### src/rtl/arb4_pkg.sv
// ---------------------------------------------------------------------------
// arb4_pkg -- shared types and constants for the 4-way round-robin arbiter.
//   state_t        : arbiter FSM state (IDLE = no grant, BUSY = grant held)
//   N_REQ          : number of requesters
//   IDX_W          : width of a requester index
//   CNT_W          : width of the watchdog counter
//   idx_to_onehot  : requester index -> one-hot grant vector
// ---------------------------------------------------------------------------
package arb4_pkg;

  localparam int N_REQ = 4;
  localparam int IDX_W = 2;
  localparam int CNT_W = 16;

  typedef enum logic [0:0] {
    IDLE = 1'b0,
    BUSY = 1'b1
  } state_t;

  function automatic logic [N_REQ-1:0] idx_to_onehot(input logic [IDX_W-1:0] idx);
    logic [N_REQ-1:0] oh;
    oh      = {N_REQ{1'b0}};
    oh[idx] = 1'b1;
    return oh;
  endfunction

endpackage

### src/rtl/arb4_rr_if.sv
// ---------------------------------------------------------------------------
// arb4_rr_if -- request/grant bundle between requesters and the arbiter.
//   i_req   [3:0] : level-sensitive request, bit k = requester k
//   i_done        : pulse, current grant finished
//   o_gnt   [3:0] : one-hot grant, zero when idle
//   o_s     [1:0] : binary index of the granted requester (mux select)
//   o_valid       : a grant is held, qualifies o_s
//   o_tmo         : one-cycle forced-release pulse (ARB4_RR_TIMEOUT_EN only)
// Modports: master = requester/consumer side, slave = arbiter side.
// ---------------------------------------------------------------------------
interface arb4_rr_if
  import arb4_pkg::*;
();

  logic [N_REQ-1:0] i_req;
  logic             i_done;
  logic [N_REQ-1:0] o_gnt;
  logic [IDX_W-1:0] o_s;
  logic             o_valid;
`ifdef ARB4_RR_TIMEOUT_EN
  logic             o_tmo;

  modport master (output i_req, output i_done,
                  input  o_gnt, input o_s, input o_valid, input o_tmo);
  modport slave  (input  i_req, input i_done,
                  output o_gnt, output o_s, output o_valid, output o_tmo);
`else
  modport master (output i_req, output i_done,
                  input  o_gnt, input o_s, input o_valid);
  modport slave  (input  i_req, input i_done,
                  output o_gnt, output o_s, output o_valid);
`endif

endinterface

### src/rtl/rr_pick4.sv
// ---------------------------------------------------------------------------
// rr_pick4 -- combinational rotating-priority picker.
//   req    [3:0] : request vector
//   ptr    [1:0] : highest-priority requester; search order ptr, ptr+1, ...
//   found        : at least one request is set
//   winner [1:0] : first requester found in search order (ptr when none)
// ---------------------------------------------------------------------------
module rr_pick4
  import arb4_pkg::*;
(
  input  logic [N_REQ-1:0] req,
  input  logic [IDX_W-1:0] ptr,
  output logic             found,
  output logic [IDX_W-1:0] winner
);

  logic [IDX_W-1:0] cand;

  // Walk the search order backwards so the lowest offset from ptr wins last.
  always_comb begin
    found  = 1'b0;
    winner = ptr;
    cand   = ptr;
    for (int i = N_REQ - 1; i >= 0; i--) begin
      cand = ptr + IDX_W'(i);
      if (req[cand]) begin
        found  = 1'b1;
        winner = cand;
      end else begin
        found  = found;
      end
    end
  end

endmodule

### src/rtl/arb4_rr.sv
// ---------------------------------------------------------------------------
// arb4_rr -- 4-requester round-robin arbiter with grant hold until release.
//   Parameter TMO_CYC (default 16, 2..65535): watchdog limit in BUSY cycles.
//   Optional feature macro: ARB4_RR_TIMEOUT_EN (watchdog + o_tmo).
// Ports:
//   i_clk   : clock, all state on the rising edge
//   i_rst_n : synchronous active-low reset
//   bus     : arb4_rr_if.slave (i_req, i_done in; o_gnt, o_s, o_valid,
//             o_tmo out)
// A grant appears one cycle after arbitration and is held until i_done (or
// the watchdog) releases it. On release the pointer moves past the released
// requester and, if anything is still requesting, the next grant is issued
// on the same edge, so back-to-back grants carry no idle bubble.
// ---------------------------------------------------------------------------
module arb4_rr
  import arb4_pkg::*;
#(
  parameter int TMO_CYC = 16
) (
  input  logic     i_clk,
  input  logic     i_rst_n,
  arb4_rr_if.slave bus
);

  state_t           state_r;
  logic [IDX_W-1:0] ptr_r;
  logic [N_REQ-1:0] gnt_r;
  logic [IDX_W-1:0] s_r;
  logic             valid_r;

  logic [IDX_W-1:0] ptr_eff_s;
  logic             found_s;
  logic [IDX_W-1:0] winner_s;
  logic             release_s;

`ifdef ARB4_RR_TIMEOUT_EN
  localparam logic [CNT_W-1:0] TMO_LAST = CNT_W'(TMO_CYC - 1);

  logic [CNT_W-1:0] cnt_r;
  logic             tmo_r;
  logic             tmo_hit_s;

  // Watchdog expiry; a simultaneous i_done takes precedence, so no pulse.
  always_comb begin
    tmo_hit_s = (state_r == BUSY) && !bus.i_done && (cnt_r == TMO_LAST);
  end

  // Release source: consumer done or watchdog expiry.
  always_comb begin
    release_s = (state_r == BUSY) && (bus.i_done || tmo_hit_s);
  end
`else
  // Release source: consumer done only.
  always_comb begin
    release_s = (state_r == BUSY) && bus.i_done;
  end
`endif

  // While BUSY the only arbitration that matters is on release, which must
  // already see the pointer advanced past the current owner.
  always_comb begin
    if (state_r == BUSY) begin
      ptr_eff_s = s_r + IDX_W'(1);
    end else begin
      ptr_eff_s = ptr_r;
    end
  end

  rr_pick4 u_pick (
    .req    (bus.i_req),
    .ptr    (ptr_eff_s),
    .found  (found_s),
    .winner (winner_s)
  );

  // Arbiter FSM with registered grant outputs.
  always_ff @(posedge i_clk) begin
    if (!i_rst_n) begin
      state_r <= IDLE;
      ptr_r   <= {IDX_W{1'b0}};
      gnt_r   <= {N_REQ{1'b0}};
      s_r     <= {IDX_W{1'b0}};
      valid_r <= 1'b0;
`ifdef ARB4_RR_TIMEOUT_EN
      cnt_r   <= {CNT_W{1'b0}};
      tmo_r   <= 1'b0;
`endif
    end else begin
`ifdef ARB4_RR_TIMEOUT_EN
      tmo_r <= 1'b0;
`endif
      case (state_r)
        IDLE: begin
          if (found_s) begin
            state_r <= BUSY;
            gnt_r   <= idx_to_onehot(winner_s);
            s_r     <= winner_s;
            valid_r <= 1'b1;
`ifdef ARB4_RR_TIMEOUT_EN
            cnt_r   <= {CNT_W{1'b0}};
`endif
          end else begin
            gnt_r   <= {N_REQ{1'b0}};
            valid_r <= 1'b0;
          end
        end
        BUSY: begin
          if (release_s) begin
            ptr_r <= ptr_eff_s;
`ifdef ARB4_RR_TIMEOUT_EN
            tmo_r <= tmo_hit_s;
            cnt_r <= {CNT_W{1'b0}};
`endif
            if (found_s) begin
              gnt_r   <= idx_to_onehot(winner_s);
              s_r     <= winner_s;
              valid_r <= 1'b1;
            end else begin
              state_r <= IDLE;
              gnt_r   <= {N_REQ{1'b0}};
              valid_r <= 1'b0;
            end
          end else begin
`ifdef ARB4_RR_TIMEOUT_EN
            cnt_r <= cnt_r + CNT_W'(1);
`else
            gnt_r <= gnt_r;
`endif
          end
        end
        default: begin
          state_r <= IDLE;
          gnt_r   <= {N_REQ{1'b0}};
          valid_r <= 1'b0;
        end
      endcase
    end
  end

  assign bus.o_gnt   = gnt_r;
  assign bus.o_s     = s_r;
  assign bus.o_valid = valid_r;
`ifdef ARB4_RR_TIMEOUT_EN
  assign bus.o_tmo   = tmo_r;
`endif

endmodule

### src/flat_wrapper.sv
// flat-port wrapper written by rule: the top's interface ports become plain ports
module arb4_rr_flat import arb4_pkg::*;
#(
  parameter int TMO_CYC = 16
)
  (i_clk, i_rst_n, bus_i_req, bus_i_done, bus_o_gnt, bus_o_s, bus_o_valid);
  arb4_rr_if bus_i ();
  input  logic i_clk;
  input  logic i_rst_n;
  input wire logic [$bits(bus_i.i_req)-1:0] bus_i_req;
  input wire logic [$bits(bus_i.i_done)-1:0] bus_i_done;
  output wire logic [$bits(bus_i.o_gnt)-1:0] bus_o_gnt;
  output wire logic [$bits(bus_i.o_s)-1:0] bus_o_s;
  output wire logic [$bits(bus_i.o_valid)-1:0] bus_o_valid;
  assign bus_i.i_req = bus_i_req;
  assign bus_i.i_done = bus_i_done;
  assign bus_o_gnt = bus_i.o_gnt;
  assign bus_o_s = bus_i.o_s;
  assign bus_o_valid = bus_i.o_valid;
  arb4_rr #(.TMO_CYC(TMO_CYC)) u_core (.i_clk(i_clk), .i_rst_n(i_rst_n), .bus(bus_i));
endmodule
### config.mk
export PLATFORM = ihp-sg13g2
export DESIGN_NAME = arb4_rr_flat
export DESIGN_NICKNAME = d
export VERILOG_FILES = /design/src/rtl/arb4_pkg.sv /design/src/rtl/arb4_rr_if.sv /design/src/rtl/rr_pick4.sv /design/src/rtl/arb4_rr.sv /design/src/flat_wrapper.sv
export SDC_FILE = /design/constraint.sdc
export NUM_CORES = 1
export LEC_CHECK = 0
export ABC_AREA = 1
export BUFFER_PORTS_ARGS = -buffer_cell sg13g2_buf_2
export CORE_MARGIN = 25
export CORE_UTILIZATION = 25
export CTS_BUF_LIST = sg13g2_buf_8
export DETAILED_ROUTE_END_ITERATION = 10
export PLACE_DENSITY = 0.41
export SYNTH_ARGS = -nofsm -noshare
export SYNTH_HDL_FRONTEND = slang
export SYNTH_SLANG_ARGS = --single-unit
### constraint.sdc
create_clock -name i_clk -period 2.8 [get_ports i_clk]
set_input_delay 0.42 -clock i_clk [delete_from_list [all_inputs] [get_ports i_clk]]
set_output_delay 0.42 -clock i_clk [all_outputs]
set_load 0.005 [all_outputs]
==> out/metrics.csv, run 1 <==
metric;value;unit
hold depth;2;
simple-gate portion of the synthesized area;0.392;
Leak;210;nW
Vias/cell;5.16;
max-slew violations;0;
Post-synth top flop;dfrbpq_1;
critical path type;reg -> reg;
reg2reg path depth;13;
Reg2Reg Setup Slack;1470;ps
dominant cell type by area after synthesis;dfrbpq_1;
Core ar.;0.00493;mm2
most numerous cell in the Yosys netlist;nand2_1;
HP Start;u_core.bus.o_gnt[1];
Max-slew headroom;0.892;
post-synthesis compound-gate area fraction;0.113;
CP delay by family, top;simple AND/OR/NAND/NOR gates;
Clock transition at path regs;30;ps
residual DRC count;0;
die area;0.0152;mm2
slowest CP cell;dfrbpq_1;
unrepaired setup endpoints after global routing;false;
# placed instances;127;
XOR/XNOR Fraction of Synth Area;0.0217;
Yosys warning count;1;
Port-buffer cells;13;
Metal4 Wirelength;28;um
critical-path maximum fanout;6;
CP dominant cell by count;nand2_1;
die width;123;um
max-fanout violation count;0;
# diodes;0;
Pre-Repair DR Iteration Count;4;
element type at the critical path end;flop;
mapped cell area;0.00134;mm2
Synth-to-Final Area Change;19.0;%
share of cells above drive strength 1;0.323;
post-synth cell types;20;
PD cells;280;mW/mm2
Metal3 WL;1050;um
FF-to-FF Start;u_core.bus.o_s[0];
Starting Density;0.271;
Well Taps;0;
CTS tree;built;
TritonCTS Buffers;3;
largest cells by area after synthesis;dfrbpq_1, nand2_1, nand2_2;
status;completed;
multiplexer share of the synthesized area;0.0149;
Hold Crit Class;reg -> reg;
Critical Path Max Stage Delay;270;ps
gr ovfl total;0;
CTS max path bufs;2;
Tmin final;1330;ps
GPL Wtd Cong;0.442;
max-cap viol count;0;
Final ANT Viol Nets;0;
Mapped Cells;105;
initial antenna violation count;0;
Worst-Skew Late Latency;120;ps
fillers;362;
Root Driver;buf_8;
worst hold path endpoint;u_core.bus.o_gnt[1];
synth cell count leaders;nand2_1, nand2_2, dfrbpq_1, inv_1, nand3_1;
worst path cell trace;inv_4, nand2_1, nand3_1, nand2_1, xnor2_1, nand2_1, nand2_2, nand2_2, nand2_1, nand2_1, nand2_2, nand3_1, a21oi_1;
CP required;2800;ps
Critical R2R Capture;u_core.bus.o_gnt[1];
Top-Level Pins;14;
DR WL/cell;19.1;um
pin count of the biggest net entering global routing;8;
vias;671;
Metal2 WL;1400;um
DP HPWL;2130;um
sequential area share after synthesis;0.366;
maximum VDD drop;1.20;mV
main combinational cell family by area after synthesis;simple AND/OR/NAND/NOR gates;
number of global-route vias before repair;726;
Tightest Pin Transition;270;ps
final wirelength;2480;um
first-pass GRT wire length;4190;um
Worst Path Buf+Inv;1;
register bit count reported by yosys;10;
H-tree levels;1;
setup TNS;0;ps
Core Rows;18;
Max Clk Rate;754;MHz
Final Power;0.446;mW
Die Y;123;um
clk_skew;0.525;ps
all-layer global routing usage;0.0244;
final worst slack;1470;ps
synthesized area per cell;12.7;um2
Final #Nets;139;
final hold violations;0;
data arrival time of the critical path;1320;ps
CTS sink cnt;10;
period utilization;0.473;
non-filler instance count after layout;130;
post-synth top area share;0.366;
post-cts repair resize count;0;
Starting DRT DRC Count;30;
CP startpoint kind;flop;
Place WS;1450;ps
final setup vio count;0;
hold bufs inserted after CTS;0;
# Post-CTS Setup Buffers;0;
[flip-flops by register name, indices dropped and copies added (netlist names)]
name	count
u_core.state_r	1
u_core.bus.o_gnt	4
u_core.bus.o_valid	1
u_core.bus.o_s	2
u_core.ptr_r	2
[worst max path at each step]
stage | startpoint | end | slack [ps] | depth (start not counted)
6_report | u_core.bus.o_s[0] | u_core.bus.o_gnt[1] | 1470 | 13
5_1_grt | u_core.bus.o_s[0] | u_core.bus.o_gnt[1] | 1300 | 13
4_1_cts | u_core.bus.o_s[0] | u_core.bus.o_gnt[1] | 1450 | 13
3_5_place_dp | bus_i_req[0] | u_core.bus.o_gnt[1] | 1450 | 13
3_3_place_gp | bus_i_req[0] | u_core.bus.o_gnt[1] | 1460 | 13
2_1_floorplan | bus_i_req[3] | u_core.bus.o_gnt[1] | 1640 | 12
[layout make-up]
class	instances	area, um2	area share
inverters	16	116	0.0730
flip-flops and latches	10	490	0.308
tie cells	10	72.6	0.0456
repair buffers	13	118	0.0741
multi-input cells	78	724	0.455
clock buffers	3	70.8	0.0445
[cell families (layout without fill, tap and decap cells)]
family	count (synthesis)	after routing
other cells	1	10
flops	10	10
mux	1	1
compound gates	15	15
xor+xnor	2	2
buf+inv	16	32
simple gates	60	60
[worst min-delay path: stages, from the launching register on]
cell	delay [ps]
dfrbpq_1	170
nand2_1	40
a21oi_1	60
[where the power goes]
| part | internal [mW] | switching (mW) | total, mW |
|---|---|---|---|
| sequential | 0.214 | 0.0101 | 0.224 |
| clock | 0.0788 | 0.0365 | 0.115 |
| combinational | 0.0443 | 0.0620 | 0.106 |
| total | 0.337 | 0.109 | 0.446 |
[placed cells by master (no fill, tap or decap), drive strengths merged]
master	count
tiehi	10
nand2	39
a21o	1
nor2	7
inv	16
nand3	10
o21ai	5
buf	16
nor2b	1
dfrbpq	10
a21oi	9
xnor2	2
mux2	1
nand2b	3
[per-layer routing]
metal,track usage,part of all wire
Metal2,0.0641,0.57
Metal3,0.0366,0.42
Metal4,0,0.011
Metal5,0,0
[stage by stage]
stage | hold WS [ps] | instance area [um2] | util
after floorplan | 291 | 1400 | -
after global placement | 297 | 1520 | 0.308
after detailed placement | 305 | 1520 | 0.308
after CTS | 314 | 1590 | 0.323
after global routing | 328 | 1590 | 0.323
final | 308 | 1590 | 0.323
Power figures use the tool's default switching activity.
==> run 2: changes to the inputs <==
--- a/config.mk
+++ b/config.mk
@@ -11,7 +11,7 @@
 export CORE_UTILIZATION = 25
 export CTS_BUF_LIST = sg13g2_buf_8
 export DETAILED_ROUTE_END_ITERATION = 10
-export PLACE_DENSITY = 0.41
+export PLACE_DENSITY = 0.43
 export SYNTH_ARGS = -nofsm -noshare
 export SYNTH_HDL_FRONTEND = slang
 export SYNTH_SLANG_ARGS = --single-unit
==> constraint.sdc (replaced) <==
create_clock -name i_clk -period 1.05 [get_ports i_clk]
set_input_delay 0.1575 -clock i_clk [delete_from_list [all_inputs] [get_ports i_clk]]
set_output_delay 0.1575 -clock i_clk [all_outputs]
set_load 0.005 [all_outputs]
==> out/metrics.csv, run 2 (synthesis gave the netlist of run 1 again) <==
metric;value;unit
CP startpoint kind;flop;
Starting DRT DRC Count;39;
residual DRC count;0;
Max-slew headroom;0.915;
max-fanout violation count;0;
final worst slack;-154;ps
Port-buffer cells;13;
commonest non-fill, non-tap cells in the layout;buf_1, nand2_2, nand2_1;
Tmin final;1200;ps
maximum VDD drop;9.11;mV
Max Clk Rate;830;MHz
Hold Crit Class;in -> reg;
max reg flops;4;
Pre-Repair DR Iteration Count;4;
Final #Nets;168;
Critical Path Max Stage Delay;210;ps
H-tree levels;1;
PD cells;693;mW/mm2
Worst Path Buf+Inv;2;
final hold violations;0;
Place WS;-149;ps
number of global-route vias before repair;821;
Top-Level Pins;14;
Core Rows;18;
element type at the critical path end;flop;
CP dominant cell by count;nand2_2;
first-pass GRT wire length;4590;um
pin count of the biggest net entering global routing;8;
die width;123;um
Core ar.;0.00493;mm2
DR WL/cell;17.4;um
# diodes;0;
Final ANT Viol Nets;0;
initial antenna violation count;0;
die area;0.0152;mm2
Hold WS;215;ps
clk_skew;1.61;ps
CTS sink cnt;10;
data arrival time of the critical path;1200;ps
DP HPWL;2250;um
max-slew violations;0;
slowest CP cell;dfrbpq_2;
share of cells above drive strength 1;0.363;
worst path cell trace;inv_4, nand2_2, buf_2, nand3_1, nand2_2, nand2_2, nand2_2, nand2_1, nand2_2, nand2_2, nand2_2, nand2_2, nand2_2, nand3_1, a21oi_1;
gr ovfl total;0;
final wirelength;2780;um
critical path type;reg -> reg;
period utilization;1.15;
Root Driver;buf_8;
GPL Wtd Cong;0.454;
Clock transition at path regs;30;ps
Die Y;123;um
reg2reg path depth;15;
Leak;195;nW
Tightest Pin Transition;214;ps
Worst-Skew Late Latency;130;ps
CTS max path bufs;2;
failing checks;negative setup slack;
status;complete, but fails checks;
Synth-to-Final Area Change;38.8;%
unrepaired setup endpoints after global routing;true;
Vias/cell;4.80;
CP required;1050;ps
max-cap viol count;0;
leading cell type in the layout, fill and taps excluded;buf_1;
setup TNS;-753;ps
hold depth;3;
CTS tree;built;
Starting Density;0.271;
Well Taps;0;
Stages on worst setup path;15;
final setup vio count;6;
all-layer global routing usage;0.0264;
TritonCTS Buffers;3;
vias;768;
CP delay by family, top;simple AND/OR/NAND/NOR gates;
critical-path maximum fanout;4;
[run 2: cell types whose count changed in the layout (fill, tap and decap cells not counted), sizes merged]
| cell | delta |
|---|---|
| inv | +1 |
| buf | +29 |
[run 2: path summary, 6_finish.rpt]
kind / start / end / slack (ps)
max: u_core.state_r / u_core.bus.o_gnt[1] / -150
min: i_rst_n / u_core.ptr_r[0] / 210
max reg2reg: u_core.state_r / u_core.bus.o_gnt[1] / -150
min reg2reg: u_core.bus.o_gnt[3] / u_core.bus.o_gnt[3] / 300
[run 2: tightest hold or removal path: stages]
cell     delay, ps
buf_2           80
o21ai_1         40
a21oi_1         30
[run 2: routing by layer]
metal   GRT usage  wire length [um]  vias to the layer above
Metal5          0                 0                        -
Metal4          0                17                        0
Metal2     0.0680              1640                      322
Metal1          -                 -                      440
Metal3     0.0405              1130                        6
[run 2: report_power, final]
part / total (mW) / switching, mW / internal, mW
registers: 0.598 / 0.0228 / 0.575
clock network: 0.317 / 0.104 / 0.213
logic: 0.370 / 0.199 / 0.172
[run 2: timing repair]
action | CTS | global route
pin swaps | 3 | 8
setup buffers | 5 | 1
hold buffers | 0 | 0
resized for setup | 5 | 7
endpoints found under the setup margin | 6 | 6
[run 2: per-stage QoR]
step / power [mW] / util / instance area (um2) / instances
finish: 1.29 / 0.376 / 1860 / 160
global route: 1.36 / 0.376 / 1860 / 160
CTS: 1.28 / 0.370 / 1830 / 159
detailed placement: 0.944 / 0.346 / 1710 / 151
global placement: 0.941 / 0.346 / 1710 / 151
floorplan: 0.810 / - / 1410 / 114
[run 2: layout make-up]
type	instances	area [um2]
fill	360	3080
multi-input combinational	78	753
sequential	10	497
timing repair buffer	42	341
inverter	16	116
tie	10	72.6
clock buffer	3	70.8
clock inverter	1	5.44
